Note: the PDK is modified. The flow below ran on ASAP7 with modified .lib files, in which the cells' delays, pin capacitances and power were randomly rescaled. The results are therefore not those of the original ASAP7. The other PDK files (.lef, .gds, wire RC) are unchanged.

===== config.mk =====
export PLATFORM = asap7
export DESIGN_NAME = alu_arbiter
export DESIGN_NICKNAME = d
export VERILOG_FILES = /design/src/rtl/alu_arbiter.sv
export SDC_FILE = /design/constraint.sdc
export NUM_CORES = 1
export LEC_CHECK = 0
export BUFFER_PORTS_ARGS = -buffer_cell BUFx2_ASAP7_75t_R
export CORE_MARGIN = 2
export CORE_UTILIZATION = 39
export CORNER = WC
export DETAILED_ROUTE_END_ITERATION = 10
export PLACE_DENSITY = 0.91
export SYNTH_ARGS = -nofsm -noshare
export SYNTH_HDL_FRONTEND = slang
export SYNTH_SLANG_ARGS = --single-unit
export WC_NLDM_LIB_FILES = /design/modified/asap7sc7p5t_AO_RVT_SS_nldm_211120.lib /design/modified/asap7sc7p5t_INVBUF_RVT_SS_nldm_220122.lib /design/modified/asap7sc7p5t_OA_RVT_SS_nldm_211120.lib /design/modified/asap7sc7p5t_SIMPLE_RVT_SS_nldm_211120.lib /design/modified/asap7sc7p5t_SEQ_RVT_SS_nldm_220123.lib

===== constraint.sdc =====
# times in ps, capacitances in fF
create_clock -name clk -period 480 [get_ports clk]
set_input_delay 48 -clock clk [delete_from_list [all_inputs] [get_ports clk]]
set_output_delay 48 -clock clk [all_outputs]
set_load 2 [all_outputs]

===== src/rtl/alu_arbiter.sv =====
// Two-requester front end for one shared combinational ALU; holds one registered result per grant.
// Latency: 1 cycle from accept (req_ready) to rsp_valid; back-to-back grant when the held result is taken.
// Backpressure: req_ready stays low while a held result waits for rsp_ready of its owner.
//
// Ports:
//   clk, rst                    clock, asynchronous active-high reset
//   req_valid/req_ready [1:0]   per-requester operation handshake (ready is combinational)
//   req{0,1}_a/_b/_f            operands and function code of each requester
//   rsp_valid/rsp_ready [1:0]   per-requester result handshake, rsp_data is the held result
//   alu_a/alu_b/alu_f, alu_s    shared ALU operands out, combinational result in
//
// Build option: ALU_ARB_FIXED_PRIO_EN -> requester 0 always wins, no last-grant pointer.
module alu_arbiter (
    input  logic        clk,
    input  logic        rst,
    input  logic [1:0]  req_valid,
    output logic [1:0]  req_ready,
    input  logic [31:0] req0_a,
    input  logic [31:0] req0_b,
    input  logic [2:0]  req0_f,
    input  logic [31:0] req1_a,
    input  logic [31:0] req1_b,
    input  logic [2:0]  req1_f,
    output logic [1:0]  rsp_valid,
    input  logic [1:0]  rsp_ready,
    output logic [31:0] rsp_data,
    output logic [31:0] alu_a,
    output logic [31:0] alu_b,
    output logic [2:0]  alu_f,
    input  logic [31:0] alu_s
);

    typedef enum logic {IDLE, RESP} state_t;

    state_t state;
    logic   owner;       // requester whose result is held in rsp_data
    logic   grant_opp;   // a new operation may be accepted this cycle
    logic   grant_any;   // an operation is accepted this cycle
    logic   grant_sel;   // index of the accepted requester

`ifndef ALU_ARB_FIXED_PRIO_EN
    logic   last_grant;
`endif

    always_comb begin
        // In RESP the owner's rsp_valid is high by construction, so the owner's
        // rsp_ready alone marks the response handshake.
        grant_opp = (state == IDLE) || rsp_ready[owner];
        grant_any = grant_opp && (|req_valid) && !rst;

`ifdef ALU_ARB_FIXED_PRIO_EN
        grant_sel = ~req_valid[0];
`else
        if (&req_valid) begin
            grant_sel = ~last_grant;
        end else begin
            grant_sel = req_valid[1];
        end
`endif

        req_ready = 2'b00;
        alu_a     = 32'd0;
        alu_b     = 32'd0;
        alu_f     = 3'b000;
        if (grant_any) begin
            if (grant_sel) begin
                req_ready = 2'b10;
                alu_a     = req1_a;
                alu_b     = req1_b;
                alu_f     = req1_f;
            end else begin
                req_ready = 2'b01;
                alu_a     = req0_a;
                alu_b     = req0_b;
                alu_f     = req0_f;
            end
        end
    end

    always_ff @(posedge clk or posedge rst) begin
        if (rst) begin
            state      <= IDLE;
            owner      <= 1'b0;
            rsp_valid  <= 2'b00;
            rsp_data   <= 32'd0;
`ifndef ALU_ARB_FIXED_PRIO_EN
            last_grant <= 1'b1;   // requester 0 wins the first contention
`endif
        end else if (grant_any) begin
            state      <= RESP;
            owner      <= grant_sel;
            rsp_valid  <= grant_sel ? 2'b10 : 2'b01;
            rsp_data   <= alu_s;
`ifndef ALU_ARB_FIXED_PRIO_EN
            last_grant <= grant_sel;
`endif
        end else if ((state == RESP) && rsp_ready[owner]) begin
            // result taken, nothing new: rsp_data keeps its last value
            state      <= IDLE;
            rsp_valid  <= 2'b00;
        end
    end

endmodule


===== asap7_excerpts/config.mk =====
# Excerpt of asap7/config.mk
# The design's config.mk overrides what is set with ?=.
export DONT_USE_CELLS          = *x1p*_ASAP7* *xp*_ASAP7*
export DONT_USE_CELLS          += SDF* ICG*
export IO_PLACER_H             ?= M4
export IO_PLACER_V             ?= M5
export PLACE_DENSITY ?= 0.60
export MIN_ROUTING_LAYER       ?= M2
export MIN_CLK_ROUTING_LAYER   ?= M4
export MAX_ROUTING_LAYER       ?= M7

===== asap7_excerpts/tech.lef =====
# Excerpt of asap7/lef/asap7_tech_1x_201209.lef
LAYER M1
  TYPE ROUTING ;
  DIRECTION VERTICAL ;
  PITCH 0.036 ;
  WIDTH 0.018 ;
END M1
LAYER M2
  TYPE ROUTING ;
  DIRECTION HORIZONTAL ;
  WIDTH 0.018 ;
  PITCH 0.045 0.036 ;
END M2
LAYER M3
  TYPE ROUTING ;
  DIRECTION VERTICAL ;
  PITCH 0.036 ;
  WIDTH 0.018 ;
END M3
LAYER M4
  TYPE ROUTING ;
  DIRECTION HORIZONTAL ;
  PITCH 0.048 ;
  WIDTH 0.024 ;
END M4
LAYER M5
  TYPE ROUTING ;
  DIRECTION VERTICAL ;
  PITCH 0.048 ;
  WIDTH 0.024 ;
END M5
LAYER M6
  TYPE ROUTING ;
  DIRECTION HORIZONTAL ;
  PITCH 0.064 ;
  WIDTH 0.032 ;
END M6
LAYER M7
  TYPE ROUTING ;
  DIRECTION VERTICAL ;
  PITCH 0.064 ;
  WIDTH 0.032 ;
  TYPE ROUTING ;
  DIRECTION VERTICAL ;
END M7
# Excerpt of asap7/lef/asap7sc7p5t_28_R_1x_220121a.lef
SITE asap7sc7p5t
  CLASS CORE ;
  SIZE 0.054 BY 0.270 ;
END asap7sc7p5t

===== asap7_excerpts/setRC.tcl =====
# Excerpt of asap7/setRC.tcl
# kohm/um and fF/um, for estimates until the routed wires are extracted.
set_layer_rc -layer M2 -resistance 4.62311E-02 -capacitance 1.84542E-01
set_layer_rc -layer M3 -resistance 3.63251E-02 -capacitance 1.53955E-01
set_layer_rc -layer M4 -resistance 2.03083E-02 -capacitance 1.89434E-01
set_layer_rc -layer M5 -resistance 1.93005E-02 -capacitance 1.71593E-01
set_layer_rc -layer M6 -resistance 1.18619E-02 -capacitance 1.76146E-01
set_layer_rc -layer M7 -resistance 1.25311E-02 -capacitance 1.47030E-01
set_wire_rc -signal -resistance 3.23151E-02 -capacitance 1.73323E-01
set_wire_rc -clock -resistance 5.13971E-02 -capacitance 1.44549E-01

===== asap7_excerpts/modified/cells.lib =====
/* modified .lib (not the original values) */
/* An excerpt, not the whole library; the values are the modified ones that the flow read. Cells:
   for some kinds of gate, the type with the most instances after synthesis. It also covers part of
   the worst setup path after synthesis. Delay tables are given for some arcs of that path, cut to
   the rows and columns near its slews and loads. Where several tables fit an arc's edges, the
   slowest sets its delay; tables that set no delay on this path are left out. The other tables are
   samples, cut to their first index points. All files have the units and conditions of the first.
   Other cells, attributes and tables are omitted. */
/* /design/modified/asap7sc7p5t_AO_RVT_SS_nldm_211120.lib (modified) */
library (asap7sc7p5t_AO_RVT_SS_nldm_211120) {
  delay_model : table_lookup;
  capacitive_load_unit (1,ff);
  leakage_power_unit : "1pW";
  time_unit : "1ps";
  voltage_unit : "1V";
  input_threshold_pct_fall : 50;
  input_threshold_pct_rise : 50;
  nom_voltage : 0.63;
  output_threshold_pct_fall : 50;
  output_threshold_pct_rise : 50;
  slew_lower_threshold_pct_fall : 10;
  slew_lower_threshold_pct_rise : 10;
  slew_upper_threshold_pct_fall : 90;
  slew_upper_threshold_pct_rise : 90;
  lu_table_template (delay_template_7x7_x1) {
    variable_1 : input_net_transition;
    variable_2 : total_output_net_capacitance;
  }
  cell (AO21x1_ASAP7_75t_R) {
    area : 0.08748;
    leakage_power () {
      value : 2856.07;
    }
    pin (Y) {
      direction : output;
      function : "(A1 * A2) + (B)";
      timing () {
        related_pin : "A1";
        timing_sense : positive_unate;
        timing_type : combinational;
        cell_rise (delay_template_7x7_x1) {
          index_1 ("5, 10, 20");
          index_2 ("0.72, 1.44, 2.88");
          values ( \
            "31.1536, 37.7829, 49.9966", \
            "32.7478, 39.381, 51.593", \
            "35.8313, 42.4212, 54.6372" \
          );
        }
      }
    }
    pin (A1) {
      direction : input;
      capacitance : 0.45791;
    }
    pin (A2) {
      direction : input;
      capacitance : 0.470144;
    }
    pin (B) {
      direction : input;
      capacitance : 0.470935;
    }
  }
}
/* /design/modified/asap7sc7p5t_INVBUF_RVT_SS_nldm_220122.lib (modified) */
library (asap7sc7p5t_INVBUF_RVT_SS_nldm_211120) {
  lu_table_template (delay_template_7x7_x1) {
    variable_1 : input_net_transition;
    variable_2 : total_output_net_capacitance;
  }
  cell (BUFx12f_ASAP7_75t_R) {
    area : 0.26244;
    pin (Y) {
      direction : output;
      function : "A";
      timing () {
        related_pin : "A";
        timing_sense : positive_unate;
        timing_type : combinational;
        cell_rise (delay_template_7x7_x1) {
          index_1 ("10, 20, 40, 80");
          index_2 ("5.76, 11.52");
          values ( \
            "24.6466, 28.9004", \
            "28.5751, 32.8012", \
            "35.586, 39.8512", \
            "45.482, 49.8743" \
          );
        }
      }
    }
    pin (A) {
      direction : input;
      capacitance : 2.50216;
    }
  }
  cell (BUFx2_ASAP7_75t_R) {
    area : 0.0729;
    leakage_power () {
      value : 2451.67;
    }
    pin (Y) {
      direction : output;
      function : "A";
    }
    pin (A) {
      direction : input;
      capacitance : 0.582475;
    }
  }
  cell (INVx1_ASAP7_75t_R) {
    area : 0.04374;
    leakage_power () {
      value : 1386.03;
    }
    pin (Y) {
      direction : output;
      function : "!A";
    }
    pin (A) {
      direction : input;
      capacitance : 0.723457;
    }
  }
  cell (INVx4_ASAP7_75t_R) {
    area : 0.08748;
    pin (Y) {
      direction : output;
      function : "!A";
      timing () {
        related_pin : "A";
        timing_sense : negative_unate;
        timing_type : combinational;
        cell_rise (delay_template_7x7_x1) {
          index_1 ("5, 10, 20");
          index_2 ("23.04, 46.08, 92.16");
          values ( \
            "55.227, 104.087, 201.775", \
            "57.615, 106.433, 204.088", \
            "62.623, 111.449, 209.137" \
          );
        }
      }
    }
    pin (A) {
      direction : input;
      capacitance : 2.71367;
    }
  }
}
/* /design/modified/asap7sc7p5t_OA_RVT_SS_nldm_211120.lib (modified) */
library (asap7sc7p5t_OA_RVT_SS_nldm_211120) {
  lu_table_template (delay_template_7x7_x1) {
    variable_1 : input_net_transition;
    variable_2 : total_output_net_capacitance;
  }
  power_lut_template (power_template_7x7_x1) {
    variable_1 : input_transition_time;
    variable_2 : total_output_net_capacitance;
  }
  cell (OA21x2_ASAP7_75t_R) {
    area : 0.10206;
    leakage_power () {
      value : 2370.9;
    }
    pin (Y) {
      direction : output;
      function : "(A1 * B) + (A2 * B)";
      timing () {
        related_pin : "B";
        timing_sense : positive_unate;
        timing_type : combinational;
        when : "(A1 * !A2)";
        cell_rise (delay_template_7x7_x1) {
          index_1 ("10, 20, 40, 80, 160, 320");
          index_2 ("1.44, 2.88, 5.76");
          values ( \
            "54.9955, 64.7104, 81.7302", \
            "59.1998, 68.9334, 85.9582", \
            "67.515, 77.2429, 94.2648", \
            "81.3819, 91.3933, 108.729", \
            "101.574, 112.043, 129.682", \
            "130.832, 142.18, 160.626" \
          );
        }
      }
      internal_power () {
        related_pin : "B";
        when : "(!A1 * A2)";
        rise_power (power_template_7x7_x1) {
          index_1 ("5, 10");
          index_2 ("1.44, 2.88");
          values ( \
            "0.155549, 0.162382", \
            "0.153373, 0.159965" \
          );
        }
      }
    }
    pin (A1) {
      direction : input;
      capacitance : 0.461705;
    }
    pin (A2) {
      direction : input;
      capacitance : 0.488632;
    }
    pin (B) {
      direction : input;
      capacitance : 0.478447;
    }
  }
}
/* /design/modified/asap7sc7p5t_SIMPLE_RVT_SS_nldm_211120.lib (modified) */
library (asap7sc7p5t_SIMPLE_RVT_SS_nldm_211120) {
  lu_table_template (delay_template_7x7_x1) {
    variable_1 : input_net_transition;
    variable_2 : total_output_net_capacitance;
  }
  power_lut_template (power_template_7x7_x1) {
    variable_1 : input_transition_time;
    variable_2 : total_output_net_capacitance;
  }
  cell (AND2x2_ASAP7_75t_R) {
    area : 0.08748;
    leakage_power () {
      value : 2664.98;
    }
    pin (Y) {
      direction : output;
      function : "(A * B)";
      internal_power () {
        related_pin : "B";
        rise_power (power_template_7x7_x1) {
          index_1 ("5, 10, 20");
          index_2 ("1.44, 2.88, 5.76");
          values ( \
            "0.217991, 0.22749, 0.235925", \
            "0.215326, 0.224194, 0.232861", \
            "0.20975, 0.217965, 0.226148" \
          );
        }
      }
    }
    pin (A) {
      direction : input;
      capacitance : 0.581745;
    }
    pin (B) {
      direction : input;
      capacitance : 0.637504;
    }
  }
  cell (AND2x4_ASAP7_75t_R) {
    area : 0.1458;
    pin (Y) {
      direction : output;
      function : "(A * B)";
      timing () {
        related_pin : "B";
        timing_sense : positive_unate;
        timing_type : combinational;
        cell_rise (delay_template_7x7_x1) {
          index_1 ("40, 80, 160");
          index_2 ("2.88, 5.76");
          values ( \
            "61.7257, 70.8419", \
            "76.0687, 85.4527", \
            "95.8399, 105.619" \
          );
        }
      }
    }
    pin (A) {
      direction : input;
      capacitance : 1.23866;
    }
    pin (B) {
      direction : input;
      capacitance : 1.18933;
    }
  }
  cell (NAND2x2_ASAP7_75t_R) {
    area : 0.1458;
    leakage_power () {
      value : 3426.85;
    }
    pin (Y) {
      direction : output;
      function : "(!A) + (!B)";
      timing () {
        related_pin : "A";
        timing_sense : negative_unate;
        timing_type : combinational;
        cell_rise (delay_template_7x7_x1) {
          index_1 ("5, 10");
          index_2 ("1.44, 2.88, 5.76");
          values ( \
            "23.2171, 30.5982, 45.1479", \
            "25.6917, 33.1866, 47.7925" \
          );
        }
      }
    }
    pin (A) {
      direction : input;
      capacitance : 2.29276;
    }
    pin (B) {
      direction : input;
      capacitance : 2.44602;
    }
  }
  cell (TIEHIx1_ASAP7_75t_R) {
    area : 0.04374;
    leakage_power () {
      value : 1.07209;
    }
    pin (H) {
      direction : output;
      function : "1";
    }
  }
}
/* /design/modified/asap7sc7p5t_SEQ_RVT_SS_nldm_220123.lib (modified) */
library (asap7sc7p5t_SEQ_RVT_SS_nldm_220123) {
  lu_table_template (delay_template_7x7) {
    variable_1 : input_net_transition;
    variable_2 : total_output_net_capacitance;
  }
  power_lut_template (passive_power_template_7x1) {
    variable_1 : input_transition_time;
  }
  cell (DFFASRHQNx1_ASAP7_75t_R) {
    area : 0.37908;
    leakage_power () {
      value : 5165.66;
    }
    pin (QN) {
      direction : output;
      function : "IQN";
      timing () {
        related_pin : "CLK";
        timing_sense : non_unate;
        timing_type : rising_edge;
        cell_rise (delay_template_7x7) {
          index_1 ("5, 10");
          index_2 ("0.72, 1.44, 2.88");
          values ( \
            "82.1981, 91.0607, 105.757", \
            "84.2059, 93.0845, 107.776" \
          );
        }
      }
    }
    pin (CLK) {
      direction : input;
      capacitance : 0.568516;
      internal_power () {
        when : "(!D * !RESETN * !SETN * !QN)";
        rise_power (passive_power_template_7x1) {
          index_1 ("5, 10, 20");
          values ( \
            "0.273826, 0.271798, 0.268586" \
          );
        }
      }
    }
    pin (D) {
      direction : input;
      capacitance : 0.691432;
    }
    pin (RESETN) {
      direction : input;
      capacitance : 0.922273;
    }
    pin (SETN) {
      direction : input;
      capacitance : 1.3446;
    }
    ff (IQN,IQNN) {
      clear : "!SETN";
      clocked_on : "CLK";
      next_state : "!D";
      preset : "!RESETN";
    }
  }
}

(results with the modified .lib)
## Word-level counts from Yosys, hierarchy flattened

Index checks and enable logic that the tools add are counted.

| storage, ports and cells | value |
|---|---|
| flip-flop bits (word level) | 37 |
| input bits | 172 |
| word-level logic and storage cells | 31 |

| operators by class | value |
|---|---|
| $lt $le $gt $ge | 1 |
| muxes and demuxes | 15 |
| bitwise logic cells | 2 |
| reductions and logical operators | 8 |

Operator list:

| cell | count |
|---|---|
| $mux W32 | 4 |
| $mux W2 | 4 |
| $mux W3 | 2 |
| $mux W1 | 5 |
| $logic_and A1 B1 Y1 | 3 |
| $lt A1 B2 Y1 const B | 1 |
| $not A1 Y1 | 2 |
| $reduce_and A2 Y1 | 1 |
| $reduce_bool A2 Y1 | 1 |
| $reduce_or A2 Y1 | 1 |
| $logic_not A1 Y1 | 1 |
| $logic_or A1 B1 Y1 | 1 |

## Depth between registers and ports, before layout

| depth | value |
|---|---|
| depth in word-level cells | 6 |
| gate-level depth with buffers | 7 |
| mapped depth without buffers | 4 |

## Least setup slack after synthesis

Ideal clock, no wire load.

| path | value |
|---|---|
| path kind | input to output |
| from | in rst |
| to | out alu_b[0] |
| data arrival time | 460.8 ps |
| data required time | 432.0 ps |
| path slack | -28.8 ps |
| stages | 6 |
| cells stage by stage | INVx4 OA21x2 AND2x4 BUFx12f BUFx12f OA21x2 |

| between the ends | value |
|---|---|
| word-level cells in the longest chain between the ends | 3 |

Ends and longest elaborated chain:

| element | RTL line | RTL |
|---|---|---|
| start, declared | 15 | `input logic rst,` |
| $logic_not A1 Y1 (no source line) | n/a |  |
| $logic_and A1 B1 Y1 | 49 | `grant_any = grant_opp && (\|req_valid) && !rst;` |
| $mux W32 | 65 | `if (grant_any) begin` |
| end, declared | 28 | `output logic [31:0] alu_b,` |

No other way between the ends.

## Final worst setup path

| path | value |
|---|---|
| from | reg last_grant |
| to | out alu_b[16] |

| between the ends | value |
|---|---|
| word-level cells in the longest chain between the ends | 4 |

Ends and longest elaborated chain:

| element | RTL line | RTL |
|---|---|---|
| start, declared | 42 | `logic last_grant;` |
| start signal, assigned | 95 | `last_grant <= grant_sel;` |
| $not A1 Y1 | 55 | `grant_sel = ~last_grant;` |
| $mux W1 | 54 | `if (&req_valid) begin` |
| $mux W32 | 66 | `if (grant_sel) begin` |
| $mux W32 | 65 |  |

No other way between the ends.

## Cells and area after synthesis, for the excerpt's cell types

Instances and area:

| cell type | count | area (um^2) |
|---|---|---|
| AND2x2 | 134 | 11.722 |
| OA21x2 | 102 | 10.410 |
| INVx1 | 38 | 1.662 |
| DFFASRHQNx1 | 37 | 14.026 |
| AO21x1 | 34 | 2.974 |
| BUFx2 | 18 | 1.312 |
| BUFx12f | 4 | 1.050 |
| AND2x4 | 2 | 0.292 |
| NAND2x2 | 1 | 0.146 |
| INVx4 | 1 | 0.087 |
| TIEHIx1 | 1 | 0.044 |
| types not in the excerpt (9) | 20 | 2.566 |
| total | 392 | 46.292 |

## Cell delays on the worst setup path before layout

Ideal clock, no wire load.

| launch | value |
|---|---|
| path kind | input to output |
| arrival at the input port | 48.0 ps |

Arcs:

| cell type | timing arc | edges | input slew (ps) | fanout | load (fF) | arc delay (ps) | output arrival (ps) |
|---|---|---|---|---|---|---|---|
| INVx4 | A -> Y | fall -> rise | 0.0 | 38 | 35.02 | 78.3 | 126.3 |
| OA21x2 | B -> Y | rise -> rise | 168.7 | 3 | 4.92 | 126.2 | 252.5 |
| AND2x4 | B -> Y | rise -> rise | 77.5 | 4 | 4.25 | 79.6 | 332.1 |
| BUFx12f | A -> Y | rise -> rise | 40.4 | 10 | 10.86 | 39.5 | 371.6 |
| BUFx12f | A -> Y | rise -> rise | 22.6 | 10 | 4.78 | 28.8 | 400.3 |
| OA21x2 | B -> Y | rise -> rise | 14.0 | 1 | 2.00 | 60.5 | 460.8 |

| at the end point | value |
|---|---|
| data arrival time | 460.8 ps |
| data required time | 432.0 ps |
| path slack | -28.8 ps |

(results with the modified .lib)
==> out/metrics.cfg <==
[outcome]
status=finished, violations left
violations=negative setup slack

[logic_synthesis]
yosysUniqueCellTypes=20
ys_seq_area_share_pct=30.30
netlist_area_um2=46.29
synth_area_leaders=DFFASRHQNx1 (30%), AND2x2 (25%), OA21x2 (22%), AO21x1 (6.4%), INVx1 (3.6%)
avgSynthCellArea_um2=0.1181
ys_warn_count=1
yosys.area.top_type_share_pct=30.30
syn-instance-count=392
synth_top_cell_by_area=DFFASRHQNx1
ys_ff_latch=37

[floorplanning]
die_height_um=14.89
fp.dieW_um=14.89
die_area_um2=221.8
core_area_um2=113.7
start_util_pct=40.70
rows=39
io_pins=275

[critical_path]
worstSetupPathType=flip-flop to output pin
worst-path-max-fanout=25
cp.required_ps=432
r2r-end=rsp_data[9]
cp-end-kind=output pin
arrival_ps=544
rr_worst_depth=7
start_kind=flip-flop
critPathCapture=alu_b[16]
crit_start=last_grant
r2r_start=owner
rrSetupSlack_ps=-47

[clock_network]
clock_latency_ps=89
cts_root_buffer=BUFx4
clock_path_buffers=2
path_clk_slew_ps=41
cts_num_sinks=37
h-tree-depth=2
cts_tree=built
cts_buffers=5

[routing]
drt-total-wl_mm=1.840
wl_per_cell_um=2.356
drcViolationCount=0
drt_iter0_drc=102
detail-route-antenna-nets=0
firstDrtPassIters=2
num_vias=4812
viasPerCell=6.161

[global_routing]
grt-ovfl-total=0
grt_pass1_wl_mm=2.701
grt-busiest-layer=M2
use_m3_pct=16.76
grt_max_degree=54
grt_pass1_vias=4513
use_m2_pct=18.59
use_m4_pct=7.823
grt_usage_pct=9.566

[flow_run]
maxCapViolCount=0

[pwr]
power_density_nw_per_um2=5920
p_clk_share_pct=10.8
power.switching_uw=136.4
switching_share_pct=32.33
p_seq_share_pct=31.3
p_comb_share_pct=57.9
p_total_uw=422.0
internal_power_uw=284.4
ir_drop_v=0.002383
p_leak_nw=1190

[layout]
fin_cells=781
most-common-layout-cells=BUFx2 (241), AND2x2 (131), OA21x2 (102)
drive_above_1_share_pct=78.38
fin_nets=875
syn2layout_area_growth_pct=53.99
final_common_cell=BUFx2
post-route-util_pct=62.68
n_antenna_cell=0

[sta]
clock_skew_ps=6.610
period_share_pct=123.4
rsz0062_at_grt=true
max_clock_freq_ghz=1.689
relSlewSlack_pct=27.33
worstMarginPinSlew_ps=232.5
finalCriticalPeriod_ps=592.2
hold_violations=0
finalMaxSlewViolations=0
setup_viol=104
final.setup.worst_slack_ps=-112.2

[placed_design]
place_congestion=0.5492
dp_slack_ps=-30.07
dp_cells=762
dpl.hpwl_mm=1.578
portBuffers=274

[worst_hold_path]
hold_path_startpoint=alu_s[15]
hp-class=primary input to flip-flop

[per-stage QoR]
stage               area (um2)  hold WS [ps]  TNS [ps]
detailed placement       68.02         111.7     -1844
CTS                      70.67         12.64     -8418
finish                   71.28         12.58     -8582
floorplan                47.90         52.51         0
global placement         68.02         107.7     -1416
global route             71.28         10.04     -9850
[flip-flops by register name, indices dropped and copies added (netlist names)]
register	flops
last_grant	1
rsp_data	32
owner	1
state	1
rsp_valid	2
[cell families (layout without fill, tap and decap cells)]
family	Yosys count	count (layout)	share of synthesized area (%)
buffers and inverters	73	348	11.97
other	1	37	0.09449
AOI/OAI and AO/OA	141	141	30.55
DFF	37	37	30.30
and+or+nand+nor	140	140	27.09
[worst min path at each step]
stage | to | slack [ps] | cells past startpoint
2_1_floorplan | owner | 53 | 1
3_3_place_gp | rsp_valid[1] | 108 | 1
3_5_place_dp | rsp_valid[1] | 112 | 1
4_1_cts | rsp_data[15] | 13 | 2
5_1_grt | rsp_data[7] | 10 | 2
6_report | rsp_data[15] | 13 | 2
[synth_stat cells]
library cell    n
INVx4           1
AND3x4          1
INVx2           1
BUFx6f          7
NAND2x2         1
TIEHIx1         1
AND3x1          1
BUFx3           4
INVx1          38
OAI22x1         2
OAI21x1         2
BUFx2          18
BUFx12f         4
OA21x2        102
AO211x2         1
NAND2x1         1
DFFASRHQNx1    37
AND2x4          2
AO21x1         34
AND2x2        134
[final cells by class]
type / count / area [um2]
Clock buffer: 7 / 0.6998
Multi-Input combinational cell: 281 / 26.86
Timing Repair Buffer: 301 / 23.97
Inverter: 40 / 1.837
Tie cell: 37 / 1.618
Fill cell: 557 / 42.44
Sequential cell: 37 / 14.03
Tap cell: 78 / 2.274
[what timing repair did]
| item | in CTS | in global routing |
|---|---|---|
| resized for setup | 63 | 7 |
| pin swaps | 1 | 1 |
| gates cloned | 5 | 1 |
| hold buffers | 0 | 0 |
| setup endpoints to repair | 102 | 104 |
| setup buffers | 2 | 4 |
[power groups by stage]
stage	clock network [mW]	registers, mW	logic [mW]
2_1_floorplan	0	0.134	0.168
5_1_grt	0.0477	0.133	0.255
3_3_place_gp	0	0.134	0.228
6_report	0.0457	0.132	0.244
3_5_place_dp	0	0.135	0.231
4_1_cts	0.0457	0.132	0.242
[layer usage]
layer / up-vias / routed length [um]
M5: 0 / 144
M3: 515 / 732
M6: 0 / 0
M1: 1831 / -
M2: 2357 / 572
M7: - / 0
M4: 109 / 391
[worst max-delay path: stages, from the launching register on]
cell and delay, ps:
DFFASRHQNx1 119, OA21x2 99, BUFx10 63, AND2x2 64, OA21x2 63, BUFx2 40
No activity file was read; power rests on OpenSTA's default activity.
